$ cat config.mk
export PLATFORM = ihp-sg13g2
export DESIGN_NAME = pipe_ctrl_flat
export DESIGN_NICKNAME = d
export VERILOG_FILES = /design/src/rtl/pipe_ctrl_if.sv /design/src/rtl/pipe_ctrl.sv /design/src/flat_wrapper.sv
export SDC_FILE = /design/constraint.sdc
export NUM_CORES = 1
export LEC_CHECK = 0
export ABC_AREA = 1
export ABC_CLOCK_PERIOD_IN_PS = 1400
export BUFFER_PORTS_ARGS = -buffer_cell sg13g2_buf_2
export CAP_MARGIN = 25
export CORE_AREA = 18 18 81 84
export CTS_BUF_LIST = sg13g2_buf_16
export DETAILED_ROUTE_END_ITERATION = 8
export DIE_AREA = 0 0 99 102
export GPL_TIMING_DRIVEN = 0
export HOLD_SLACK_MARGIN = 0.06
export PLACE_DENSITY = 0.62
export SLEW_MARGIN = 25
export SYNTH_ARGS = -nofsm -noshare
export SYNTH_HDL_FRONTEND = slang
export SYNTH_SLANG_ARGS = --single-unit
$ cat constraint.sdc
create_clock -name clk -period 1.4 [get_ports clk]
set_clock_uncertainty 0.2 [all_clocks]
set_input_delay 0.35 -clock clk [delete_from_list [all_inputs] [get_ports clk]]
set_output_delay 0.35 -clock clk [all_outputs]
set_load 0.02 [all_outputs]
$ cat src/rtl/pipe_ctrl_if.sv
// Hazard-control bundle between the pipeline datapath (master) and pipe_ctrl (slave).
interface pipe_ctrl_if;
  localparam int unsigned REG_W = 5;

  logic [REG_W-1:0] ID_Rs;
  logic [REG_W-1:0] ID_Rt;
  logic [REG_W-1:0] EX_Rdst;
  logic             EX_MemR;
  logic             MEM_MemR;
  logic             MEM_MemW;
  logic             Mem_Ready;
  logic             Branch_Taken;

  logic PC_Stall;
  logic IF_ID_Stall;
  logic ID_EX_Stall;
  logic EX_MEM_Stall;
  logic MEM_WB_Stall;
  logic IF_ID_flush;
  logic ID_EX_flush;
  logic EX_MEM_flush;
  logic MEM_WB_flush;
  logic Mem_Timeout;

  modport master (
    output ID_Rs, ID_Rt, EX_Rdst, EX_MemR, MEM_MemR, MEM_MemW, Mem_Ready, Branch_Taken,
    input  PC_Stall, IF_ID_Stall, ID_EX_Stall, EX_MEM_Stall, MEM_WB_Stall,
    input  IF_ID_flush, ID_EX_flush, EX_MEM_flush, MEM_WB_flush, Mem_Timeout
  );

  modport slave (
    input  ID_Rs, ID_Rt, EX_Rdst, EX_MemR, MEM_MemR, MEM_MemW, Mem_Ready, Branch_Taken,
    output PC_Stall, IF_ID_Stall, ID_EX_Stall, EX_MEM_Stall, MEM_WB_Stall,
    output IF_ID_flush, ID_EX_flush, EX_MEM_flush, MEM_WB_flush, Mem_Timeout
  );
endinterface

$ cat src/rtl/pipe_ctrl.sv
// Five-stage pipeline hazard controller: memory-wait, branch and load-use stall/flush.
// Define PIPE_CTRL_PERF_EN to add the 32-bit Stall_Cycles performance counter.
module pipe_ctrl (
  input  logic        clk,
  input  logic        rst,
  pipe_ctrl_if.slave  bus
`ifdef PIPE_CTRL_PERF_EN
  ,
  output logic [31:0] Stall_Cycles
`endif
);
  localparam int unsigned CNT_W = 8;
  localparam logic [CNT_W-1:0] CNT_MAX  = CNT_W'(255);
  localparam logic [CNT_W-1:0] CNT_TRIP = CNT_W'(254);

  typedef enum logic [0:0] {RUN = 1'b0, MWAIT = 1'b1} state_t;

  state_t           state;
  logic [CNT_W-1:0] wait_cnt;
  logic             timeout_q;
  logic             mem_wait;
  logic             load_use;

  assign mem_wait = (bus.MEM_MemR | bus.MEM_MemW) & ~bus.Mem_Ready;
  assign load_use = bus.EX_MemR & (bus.EX_Rdst != '0) &
                    ((bus.EX_Rdst == bus.ID_Rs) | (bus.EX_Rdst == bus.ID_Rt));

  // Same-cycle stall/flush decode; EX holds during a wait, so deferred
  // branch/load-use conditions are still on the inputs when the wait ends.
  always_comb begin
    bus.PC_Stall     = 1'b0;
    bus.IF_ID_Stall  = 1'b0;
    bus.ID_EX_Stall  = 1'b0;
    bus.EX_MEM_Stall = 1'b0;
    bus.MEM_WB_Stall = 1'b0;
    bus.IF_ID_flush  = 1'b0;
    bus.ID_EX_flush  = 1'b0;
    bus.EX_MEM_flush = 1'b0;
    bus.MEM_WB_flush = 1'b0;
    if (rst) begin
      bus.IF_ID_flush  = 1'b1;
      bus.ID_EX_flush  = 1'b1;
      bus.EX_MEM_flush = 1'b1;
      bus.MEM_WB_flush = 1'b1;
    end else if (mem_wait) begin
      bus.PC_Stall     = 1'b1;
      bus.IF_ID_Stall  = 1'b1;
      bus.ID_EX_Stall  = 1'b1;
      bus.EX_MEM_Stall = 1'b1;
      bus.MEM_WB_flush = 1'b1;
    end else if (bus.Branch_Taken) begin
      bus.IF_ID_flush  = 1'b1;
      bus.ID_EX_flush  = 1'b1;
    end else if (load_use) begin
      bus.PC_Stall     = 1'b1;
      bus.IF_ID_Stall  = 1'b1;
      bus.ID_EX_flush  = 1'b1;
    end
  end

  // Wait tracking FSM with saturating wait counter and sticky timeout.
  always_ff @(posedge clk) begin
    if (rst) begin
      state     <= RUN;
      wait_cnt  <= '0;
      timeout_q <= 1'b0;
    end else if (state == RUN) begin
      wait_cnt <= '0;
      if (mem_wait) state <= MWAIT;
    end else if (mem_wait) begin
      if (wait_cnt != CNT_MAX) wait_cnt <= wait_cnt + CNT_W'(1);
      if (wait_cnt == CNT_TRIP) timeout_q <= 1'b1;
    end else begin
      state    <= RUN;
      wait_cnt <= '0;
    end
  end

  assign bus.Mem_Timeout = timeout_q;

`ifdef PIPE_CTRL_PERF_EN
  // Counts every cycle the PC is held; wraps naturally at 2^32.
  always_ff @(posedge clk) begin
    if (rst)               Stall_Cycles <= '0;
    else if (bus.PC_Stall) Stall_Cycles <= Stall_Cycles + 32'(1);
  end
`endif
endmodule
$ cat src/flat_wrapper.sv
// flat-port wrapper written by rule: the top's interface ports become plain ports
module pipe_ctrl_flat 
  (clk, rst, bus_ID_Rs, bus_ID_Rt, bus_EX_Rdst, bus_EX_MemR, bus_MEM_MemR, bus_MEM_MemW, bus_Mem_Ready, bus_Branch_Taken, bus_PC_Stall, bus_IF_ID_Stall, bus_ID_EX_Stall, bus_EX_MEM_Stall, bus_MEM_WB_Stall, bus_IF_ID_flush, bus_ID_EX_flush, bus_EX_MEM_flush, bus_MEM_WB_flush, bus_Mem_Timeout);
  pipe_ctrl_if bus_i ();
  input  logic clk;
  input  logic rst;
  input wire logic [$bits(bus_i.ID_Rs)-1:0] bus_ID_Rs;
  input wire logic [$bits(bus_i.ID_Rt)-1:0] bus_ID_Rt;
  input wire logic [$bits(bus_i.EX_Rdst)-1:0] bus_EX_Rdst;
  input wire logic [$bits(bus_i.EX_MemR)-1:0] bus_EX_MemR;
  input wire logic [$bits(bus_i.MEM_MemR)-1:0] bus_MEM_MemR;
  input wire logic [$bits(bus_i.MEM_MemW)-1:0] bus_MEM_MemW;
  input wire logic [$bits(bus_i.Mem_Ready)-1:0] bus_Mem_Ready;
  input wire logic [$bits(bus_i.Branch_Taken)-1:0] bus_Branch_Taken;
  output wire logic [$bits(bus_i.PC_Stall)-1:0] bus_PC_Stall;
  output wire logic [$bits(bus_i.IF_ID_Stall)-1:0] bus_IF_ID_Stall;
  output wire logic [$bits(bus_i.ID_EX_Stall)-1:0] bus_ID_EX_Stall;
  output wire logic [$bits(bus_i.EX_MEM_Stall)-1:0] bus_EX_MEM_Stall;
  output wire logic [$bits(bus_i.MEM_WB_Stall)-1:0] bus_MEM_WB_Stall;
  output wire logic [$bits(bus_i.IF_ID_flush)-1:0] bus_IF_ID_flush;
  output wire logic [$bits(bus_i.ID_EX_flush)-1:0] bus_ID_EX_flush;
  output wire logic [$bits(bus_i.EX_MEM_flush)-1:0] bus_EX_MEM_flush;
  output wire logic [$bits(bus_i.MEM_WB_flush)-1:0] bus_MEM_WB_flush;
  output wire logic [$bits(bus_i.Mem_Timeout)-1:0] bus_Mem_Timeout;
  assign bus_i.ID_Rs = bus_ID_Rs;
  assign bus_i.ID_Rt = bus_ID_Rt;
  assign bus_i.EX_Rdst = bus_EX_Rdst;
  assign bus_i.EX_MemR = bus_EX_MemR;
  assign bus_i.MEM_MemR = bus_MEM_MemR;
  assign bus_i.MEM_MemW = bus_MEM_MemW;
  assign bus_i.Mem_Ready = bus_Mem_Ready;
  assign bus_i.Branch_Taken = bus_Branch_Taken;
  assign bus_PC_Stall = bus_i.PC_Stall;
  assign bus_IF_ID_Stall = bus_i.IF_ID_Stall;
  assign bus_ID_EX_Stall = bus_i.ID_EX_Stall;
  assign bus_EX_MEM_Stall = bus_i.EX_MEM_Stall;
  assign bus_MEM_WB_Stall = bus_i.MEM_WB_Stall;
  assign bus_IF_ID_flush = bus_i.IF_ID_flush;
  assign bus_ID_EX_flush = bus_i.ID_EX_flush;
  assign bus_EX_MEM_flush = bus_i.EX_MEM_flush;
  assign bus_MEM_WB_flush = bus_i.MEM_WB_flush;
  assign bus_Mem_Timeout = bus_i.Mem_Timeout;
  pipe_ctrl u_core (.clk(clk), .rst(rst), .bus(bus_i));
endmodule
==> flow_metrics.env, run 1 <==
export IMPL_finalNonFillerCells=132
export IMPL_p_seq_share_pct=43.5
export IMPL_area_delta_synth_final_pct=59.15
export IMPL_rows=17
export IMPL_diodes=0
export IMPL_synthesis_area_mm2=0.001199
export IMPL_path_clk_slew_ps=20
export IMPL_wl_per_cell_um=18.65
export IMPL_cts_buffer_depth=2
export IMPL_die_x_um=99
export IMPL_dieArea_mm2=0.01010
export IMPL_clockRootBuffer="buf_16"
export IMPL_hold_class="flop to flop"
export IMPL_place_hpwl_mm=2.106
export IMPL_cts_htree_levels=1
export IMPL_start_util_pct=29.91
export IMPL_violations="setup timing"
export IMPL_netlist_instances=87
export IMPL_fin_ws_ps=-189.6
export IMPL_yosysSeqAreaShare_pct=40.85
export IMPL_cts_buffers=3
export IMPL_grt_max_degree=9
export IMPL_antenna_found_initial=0
export IMPL_grt_pass1_vias=665
export IMPL_drv_fanout=0
export IMPL_fp_dieH_um=102
export IMPL_fmax_ghz=0.6291
export IMPL_io_buffers=30
export IMPL_tightestPinTransition_ps=160.7
export IMPL_fillers=244
export IMPL_ys_warn_count=1
export IMPL_power_internal_w=0.0007679
export IMPL_drc_errors=0
export IMPL_core_area_mm2=0.004010
export IMPL_via_count=612
export IMPL_fin_area_mm2=0.001909
export IMPL_fin_crit_ps=1590
export IMPL_postSynthAreaPerCell_um2=13.79
export IMPL_power_switching_share_pct=14.50
export IMPL_num_tap_cells=0
export IMPL_drt_wl_total_mm=2.462
export IMPL_hold_viol_final=0
export IMPL_drive_gt1_share_pct=35.61
export IMPL_p_per_area_mw_per_mm2=470.6
export IMPL_grt_usage_pct=3.755
export IMPL_p_sw_w=0.0001302
export IMPL_viasPerCell=4.636
export IMPL_grt_pass1_wl_mm=4.132
export IMPL_crit_arrival_ps=1040
export IMPL_cp_required_ps=850
export IMPL_clkLatencyLatePin_ps=120
export IMPL_cts_num_sinks=10
export IMPL_cp_start_kind="input port"
export IMPL_nNetsFinal=156
export IMPL_drv_cap=0
export IMPL_end_kind="primary output"
export IMPL_worstSetupPathType="input port to primary output"
export IMPL_synth_distinct_cells=20
export IMPL_timing_hold_ws_ps=89.02
export IMPL_fin_util_pct=47.60
export IMPL_io_pins=32
export IMPL_slew_limit_headroom_pct=93.59
export IMPL_layout_common_cells="buf_2 (25), xnor2_1 (11), a21oi_1 (10), dfrbpq_1 (10), tiehi (10)"
export IMPL_slew_violations=0
export IMPL_status="finished with violations"
export IMPL_firstDrtPassIters=3
export IMPL_cts_tree="done"
export IMPL_dr_first_iter_drc_count=75
export IMPL_rsz0062_at_grt="yes"
export IMPL_setup_viol=3
export IMPL_p_leak_nw=145.4
export IMPL_place_area_mm2=0.001569
export IMPL_dpl_cell_count=127
export IMPL_place_ws_ps=-251.8
export IMPL_min_period_over_period_pct=113.5
export IMPL_layout_commonest_cell="buf_2"
export IMPL_pwr_share_comb_pct=12.5
export IMPL_vdd_ir_drop_max_v=0.005261
export IMPL_clkPwrFrac_pct=44.1
export IMPL_gr_total_overflow=0
export IMPL_place_gp_congestion=0.4573
export IMPL_ant_nets=0
export IMPL_worstPathMaxFanout=3
export IMPL_ys_ff_latch=10
[sequential cells by signal, indices dropped and copies added (netlist names)]
register / flops
u_core.bus.Mem_Timeout: 1
u_core.state: 1
u_core.wait_cnt: 8
[metal layers]
layer / vias up / wire length (µm) / global-route usage, %
Metal1: 352 / - / -
Metal4: 0 / 10 / 0
Metal3: 4 / 990 / 5.314
Metal2: 256 / 1461 / 10.20
Metal5: - / 0 / 0
[power by group through the flow]
| stage | Sequential, W | Combinational [W] | Clock, W |
|---|---|---|---|
| after floorplan | 0.000393 | 0.0000460 | 0 |
| after global placement | 0.000393 | 0.0000834 | 0 |
| after detailed placement | 0.000393 | 0.0000855 | 0 |
| after CTS | 0.000390 | 0.000111 | 0.000401 |
| after global routing | 0.000390 | 0.000123 | 0.000414 |
| final | 0.000391 | 0.000112 | 0.000396 |
[kinds of logic after synthesis]
group / synth area share [%]
DFF: 40.85
AOI/OAI and AO/OA: 10.14
other: 1.210
and+or+nand+nor: 23.75
buffers and inverters: 7.110
xor gates and xnor gates: 16.94
[path summary, 6_finish.rpt]
kind,to,cells after the start,from,slack [ps]
max,bus_PC_Stall,10,bus_EX_Rdst[4],-190
min reg2reg,u_core.bus.Mem_Timeout$_SDFFE_PP0P_,2,u_core.bus.Mem_Timeout$_SDFFE_PP0P_,90
max reg2reg,u_core.wait_cnt[0]$_SDFFE_PP0P_,6,u_core.wait_cnt[0]$_SDFFE_PP0P_,290
min,u_core.bus.Mem_Timeout$_SDFFE_PP0P_,2,u_core.bus.Mem_Timeout$_SDFFE_PP0P_,90
[worst max-delay path, cell delays in order]
cell,delay [ps]
buf_2,80
xnor2_1,90
nand2_1,50
nor2_1,70
nand2_1,60
nand2_2,40
nand3_1,90
nand2_2,60
buf_8,80
buf_16,60
[Yosys cell counts]
| cell type | count | area [µm²] |
|---|---|---|
| nor2_2 | 2 | 21.77 |
| o21ai_1 | 2 | 18.14 |
| a21oi_1 | 10 | 90.72 |
| inv_2 | 1 | 7.258 |
| a21o_1 | 1 | 12.70 |
| inv_1 | 9 | 48.99 |
| nand4_1 | 1 | 10.89 |
| xor2_1 | 3 | 43.55 |
| nor2b_1 | 1 | 9.072 |
| tiehi | 1 | 7.258 |
| nand2_2 | 5 | 54.43 |
| buf_1 | 4 | 29.03 |
| dfrbpq_1 | 10 | 489.9 |
| nand2b_1 | 1 | 9.072 |
| nand3_1 | 2 | 18.14 |
| tielo | 1 | 7.258 |
| xnor2_1 | 11 | 159.7 |
| nor3_1 | 1 | 9.072 |
| nand2_1 | 10 | 72.58 |
| nor2_1 | 11 | 79.83 |
[what timing repair did]
item | CTS | global route
hold buffers | 0 | 0
setup buffers | 1 | 1
pin swaps | 8 | 4
endpoints found under the setup margin | 3 | 5
gates resized for setup | 11 | 1
[cell type report]
| cell class | count | area (µm²) | share of cell area [%] |
|---|---|---|---|
| multi-input combinational | 61 | 624.2 | 32.70 |
| sequential | 10 | 489.9 | 25.67 |
| timing repair buffer | 33 | 475.4 | 24.90 |
| clock buffer | 3 | 136.1 | 7.129 |
| tie | 11 | 79.83 | 4.183 |
| inverter | 10 | 58.06 | 3.042 |
| buffer | 4 | 45.36 | 2.376 |
[through the flow]
stage	total power, W	TNS (ps)
floorplan	0.0004390	-30.49
global placement	0.0004764	-509.5
detailed placement	0.0004785	-599.0
CTS	0.0009021	-501.4
global route	0.0009269	-799.6
finish	0.0008983	-505.6
No activity file was read; power rests on OpenSTA's default activity.
==> run 2, diff against run 1 <==
--- a/config.mk
+++ b/config.mk
@@ -16,6 +16,7 @@
 export GPL_TIMING_DRIVEN = 0
 export HOLD_SLACK_MARGIN = 0.06
 export PLACE_DENSITY = 0.62
+export SETUP_SLACK_MARGIN = 0.3
 export SLEW_MARGIN = 25
 export SYNTH_ARGS = -nofsm -noshare
 export SYNTH_HDL_FRONTEND = slang
==> flow_metrics.env, run 2 (same netlist as run 1, synthesis figures left out) <==
export IMPL_drt_wl_total_mm=3.396
export IMPL_dr_first_iter_drc_count=46
export IMPL_wl_per_cell_um=23.10
export IMPL_r2r_cells=6
export IMPL_r2r_start="u_core.wait_cnt[0]$_SDFFE_PP0P_"
export IMPL_grt_pass1_vias=704
export IMPL_fillers=202
export IMPL_grt_usage_pct=4.370
export IMPL_p_leak_nw=130.3
export IMPL_clockRootBuffer="buf_16"
export IMPL_area_delta_synth_final_pct=100.6
export IMPL_firstDrtPassIters=4
export IMPL_fmax_ghz=0.6246
export IMPL_ant_nets=0
export IMPL_cts_num_sinks=10
export IMPL_hold_viol_final=0
export IMPL_layout_commonest_cell="buf_2"
export IMPL_grt_max_degree=9
export IMPL_hold_class="flop to flop"
export IMPL_io_buffers=30
export IMPL_place_hpwl_mm=2.021
export IMPL_drv_cap=0
export IMPL_slowest_stage="xnor2_1"
export IMPL_dieArea_mm2=0.01010
export IMPL_place_area_mm2=0.001579
export IMPL_tightestPinTransition_ps=151.3
export IMPL_r2r_end="u_core.wait_cnt[4]$_SDFFE_PP0P_"
export IMPL_fp_dieH_um=102
export IMPL_ctsHoldBuffers=0
export IMPL_layout_common_cells="buf_2 (19), buf_16 (14), buf_1 (14)"
export IMPL_gr_total_overflow=0
export IMPL_fin_util_pct=60.00
export IMPL_drive_gt1_share_pct=44.90
export IMPL_violations="setup timing"
export IMPL_reg2reg_slack_ps=300
export IMPL_cts_htree_levels=1
export IMPL_cts_buffers=3
export IMPL_fin_area_mm2=0.002406
export IMPL_num_tap_cells=0
export IMPL_via_count=718
export IMPL_status="finished with violations"
export IMPL_path_clk_slew_ps=20
export IMPL_cpMostUsedCell="nand2_2"
export IMPL_worstSetupPathType="input port to primary output"
export IMPL_start_util_pct=29.91
export IMPL_cp_start_kind="input port"
export IMPL_crit_arrival_ps=1050
export IMPL_slew_violations=0
export IMPL_grt_pass1_wl_mm=4.651
export IMPL_end_kind="primary output"
export IMPL_largest_reg_flops=8
export IMPL_die_x_um=99
export IMPL_crit_path_max_incr_delay_ps=100
export IMPL_diodes=0
export IMPL_cts_buffer_depth=2
export IMPL_io_pins=32
export IMPL_vdd_ir_drop_max_v=0.004968
export IMPL_slew_limit_headroom_pct=93.97
export IMPL_place_gp_congestion=0.4423
export IMPL_drv_fanout=0
export IMPL_nNetsFinal=171
export IMPL_worstPathMaxFanout=3
export IMPL_p_per_area_mw_per_mm2=400.6
export IMPL_antenna_found_initial=0
export IMPL_crit_chain="buf_16, xnor2_1, nand2_1, nor2_2, nand2_2, nand2_2, nand3_1, nand2_2, buf_8, buf_16"
export IMPL_hold_path_depth=2
export IMPL_core_area_mm2=0.004010
export IMPL_regMostFlops="u_core.wait_cnt"
export IMPL_setup_viol=4
export IMPL_cp_required_ps=850
export IMPL_hold_start="u_core.bus.Mem_Timeout$_SDFFE_PP0P_"
export IMPL_cts_tree="done"
export IMPL_drc_errors=0
export IMPL_rsz0062_at_grt="yes"
export IMPL_min_to="u_core.bus.Mem_Timeout$_SDFFE_PP0P_"
export IMPL_viasPerCell=4.884
export IMPL_rows=17
export IMPL_min_period_over_period_pct=114.4
export IMPL_fin_ws_ps=-201.0
export IMPL_clkLatencyLatePin_ps=120
export IMPL_fin_crit_ps=1601
[run 2: worst max-delay path, delay by kind of cell]
kind,cells,cell delay [ps]
xor gates and xnor gates,1,100
and+or+nand+nor,6,400
buffers and inverters,3,200
[run 2: area by class of cell]
type	count	area (µm²)	share of cell area [%]
repair buffers	48	861.8	35.82
multi-input cells	61	673.1	27.98
flip-flops and latches	10	493.5	20.51
clock buffers	3	136.1	5.656
plain buffers	4	99.79	4.148
tie cells	11	79.83	3.318
inverters	10	61.69	2.564
[run 2: how the worst max path moves through the flow]
stage                        start      endpoint  slack (ps)  cells after the start
finish              bus_EX_Rdst[2]  bus_PC_Stall        -200                     10
detailed placement  bus_EX_Rdst[2]  bus_PC_Stall        -240                     10
CTS                   bus_ID_Rs[3]  bus_PC_Stall        -160                     10
global placement    bus_EX_Rdst[0]  bus_PC_Stall        -230                     10
floorplan           bus_EX_Rdst[0]  bus_PC_Stall         -30                      8
global route          bus_ID_Rs[4]  bus_PC_Stall        -240                     10
[run 2: stage by stage]
stage / hold slack [ps] / setup WS, ps / instances / power, W / TNS (ps)
final: 84.82 / -201.0 / 147 / 0.0009637 / -618.8
after global routing: 113.4 / -244.8 / 147 / 0.0009935 / -802.8
after CTS: 89.70 / -162.5 / 142 / 0.0009398 / -376.0
after detailed placement: 83.24 / -238.2 / 127 / 0.0004796 / -562.8
after global placement: 82.01 / -226.9 / 126 / 0.0004781 / -535.5
after floorplan: 98.37 / -30.22 / 96 / 0.0004399 / -30.22
[run 2: power breakdown]
| part | internal (W) | switching [W] | total [W] |
|---|---|---|---|
| clock | 0.000311 | 0.0000862 | 0.000397 |
| sequential | 0.000390 | 0.000000645 | 0.000391 |
| combinational | 0.000115 | 0.0000603 | 0.000175 |
[run 2: what timing repair did]
item / in CTS / in global routing
hold endpoints to repair: 0 / 0
endpoints found under the setup margin: 16 / 18
gates resized for setup: 37 / 12
pin swaps: 15 / 12
setup buffers: 12 / 5
[run 2: metal layers]
layer   GRT usage, %  routed length (µm)
Metal2         11.10                1887
Metal3         6.466                1405
Metal4        0.4231                 102
Metal5             0                   0
==> run 3, diff against run 2 <==
--- a/config.mk
+++ b/config.mk
@@ -6,7 +6,7 @@
 export NUM_CORES = 1
 export LEC_CHECK = 0
 export ABC_AREA = 1
-export ABC_CLOCK_PERIOD_IN_PS = 1400
+export ABC_CLOCK_PERIOD_IN_PS = 1500
 export BUFFER_PORTS_ARGS = -buffer_cell sg13g2_buf_2
 export CAP_MARGIN = 25
 export CORE_AREA = 18 18 81 84
==> constraint.sdc (replaced) <==
create_clock -name clk -period 1.5 [get_ports clk]
set_clock_uncertainty 0.2 [all_clocks]
set_input_delay 0.375 -clock clk [delete_from_list [all_inputs] [get_ports clk]]
set_output_delay 0.375 -clock clk [all_outputs]
set_load 0.02 [all_outputs]
==> flow_metrics.env, run 3 (same netlist as run 1, synthesis figures left out) <==
export IMPL_timing_setup_tns_ps=-240.2
export IMPL_tightestPinTransition_ps=131.9
export IMPL_p_sw_w=0.0001293
export IMPL_pwr_share_comb_pct=16.4
export IMPL_io_buffers=30
export IMPL_clkPwrFrac_pct=42.2
export IMPL_wl_metal3_mm=1.244
export IMPL_area_delta_synth_final_pct=84.42
export IMPL_cp_start_kind="input port"
export IMPL_start_util_pct=29.91
export IMPL_setup_viol=3
export IMPL_rows=17
export IMPL_cp_required_ps=920
export IMPL_ant_nets=0
export IMPL_place_gp_congestion=0.4422
export IMPL_place_ws_ps=-172.1
export IMPL_layout_commonest_cell="buf_2"
export IMPL_cts_htree_levels=1
export IMPL_largest_reg_flops=8
export IMPL_core_area_mm2=0.004010
export IMPL_hold_viol_final=0
export IMPL_cts_tree="done"
export IMPL_io_pins=32
export IMPL_gr_total_overflow=0
export IMPL_drc_errors=0
export IMPL_firstDrtPassIters=4
export IMPL_rsz0062_at_grt="yes"
export IMPL_path_clk_slew_ps=20
export IMPL_p_per_area_mw_per_mm2=397.8
export IMPL_power_internal_w=0.0007505
export IMPL_fmax_ghz=0.6172
export IMPL_slew_violations=0
export IMPL_layout_common_cells="buf_2 (15), buf_16 (12), xnor2_1 (11)"
export IMPL_hold_path_depth=2
export IMPL_die_x_um=99
export IMPL_dr_first_iter_drc_count=19
export IMPL_place_area_mm2=0.001571
export IMPL_viasPerCell=4.842
export IMPL_crit_arrival_ps=1050
export IMPL_place_hpwl_mm=2.069
export IMPL_dieArea_mm2=0.01010
export IMPL_regMostFlops="u_core.wait_cnt"
export IMPL_grt_pass1_wl_mm=4.219
export IMPL_diodes=0
export IMPL_metal2_length_mm=1.561
export IMPL_clockRootBuffer="buf_16"
export IMPL_r2r_cells=6
export IMPL_drv_cap=0
export IMPL_hold_start="u_core.bus.Mem_Timeout$_SDFFE_PP0P_"
export IMPL_metal4_length_um=94
export IMPL_drive_gt1_share_pct=41.35
export IMPL_grt_usage_pct=3.911
export IMPL_grt_pass1_vias=619
export IMPL_min_to="u_core.bus.Mem_Timeout$_SDFFE_PP0P_"
export IMPL_num_tap_cells=0
export IMPL_p_total_w=0.0008799
export IMPL_vdd_ir_drop_max_v=0.004641
export IMPL_antenna_found_initial=0
export IMPL_wl_per_cell_um=21.80
export IMPL_p_leak_nw=139.2
export IMPL_violations="setup timing"
export IMPL_cts_buffers=3
export IMPL_fin_crit_ps=1620
export IMPL_cts_buffer_depth=2
export IMPL_via_count=644
export IMPL_r2r_start="u_core.wait_cnt[0]$_SDFFE_PP0P_"
export IMPL_reg2reg_slack_ps=410
export IMPL_status="finished with violations"
export IMPL_r2r_end="u_core.wait_cnt[1]$_SDFFE_PP0P_"
export IMPL_p_seq_share_pct=41.4
export IMPL_fin_area_mm2=0.002212
export IMPL_slew_limit_headroom_pct=94.74
export IMPL_fin_ws_ps=-120.3
export IMPL_cts_num_sinks=10
export IMPL_nNetsFinal=157
export IMPL_drt_wl_total_mm=2.900
export IMPL_clkLatencyLatePin_ps=120
export IMPL_min_period_over_period_pct=108.0
export IMPL_hold_class="flop to flop"
export IMPL_worstPathMaxFanout=2
export IMPL_power_switching_share_pct=14.70
export IMPL_fp_dieH_um=102
export IMPL_end_kind="primary output"
export IMPL_worstSetupPathType="input port to primary output"
export IMPL_timing_hold_ws_ps=86.34
export IMPL_grt_max_degree=9
export IMPL_drv_fanout=0
run 3: cell count changes in the layout (fill, tap and decap cells not counted), sizes merged:
cell  before  now
buf       55   41
run 3: repair_timing:
item | CTS | global route
setup endpoints to repair | 15 | 16
gates cloned | 0 | 0
hold buffers | 0 | 0
gates resized for setup | 28 | 9
setup buffers | 2 | 1
pin swaps | 9 | 10
run 3: critical path, cell delays in order:
cell and delay [ps]:
buf_16 50, xnor2_1 80, nand2_1 80, nor2_2 70, nand2_2 50, nand2_2 40
nand3_1 80, nand2_2 70, buf_8 80, buf_16 60
run 3: worst max path at each step:
| stage | startpoint | endpoint | slack (ps) | depth (start not counted) |
|---|---|---|---|---|
| after floorplan | bus_EX_Rdst[0] | bus_PC_Stall | 20 | 8 |
| after global placement | bus_EX_Rdst[0] | bus_PC_Stall | -170 | 10 |
| after detailed placement | bus_EX_Rdst[4] | bus_PC_Stall | -170 | 10 |
| after CTS | bus_ID_Rs[3] | bus_PC_Stall | -110 | 10 |
| after global routing | bus_EX_Rdst[0] | bus_PC_Stall | -200 | 10 |
| final | bus_ID_Rs[3] | bus_PC_Stall | -120 | 10 |
run 3: cell type report:
class                   instances  area [µm²]
inverters                      10       61.69
flip-flops and latches         10       489.9
clock buffers                   3       136.1
multi-input cells              61       644.1
repair buffers                 34       738.5
tie cells                      11       79.83
plain buffers                   4       61.69
fillers                       212        1798
run 3: routing by layer:
layer   vias to the layer above  share of wire [%]  track usage (%)
Metal5                        -                  0                0
Metal4                        0                3.2          0.04701
Metal3                       18                 43            5.760
Metal2                      268                 54            10.30
Metal1                      358                  -                -
run 3: stage by stage:
step,cells,util (%)
floorplan,96,-
global placement,126,39.00
detailed placement,127,39.19
CTS,132,51.95
global route,133,55.16
finish,133,55.16
run 3: power by group through the flow:
stage	Clock [W]	Sequential [W]	Combinational, W
floorplan	0	0.000367	0.0000432
global placement	0	0.000367	0.0000785
detailed placement	0	0.000367	0.0000797
CTS	0.000378	0.000364	0.000127
global route	0.000389	0.000364	0.000152
finish	0.000371	0.000365	0.000144
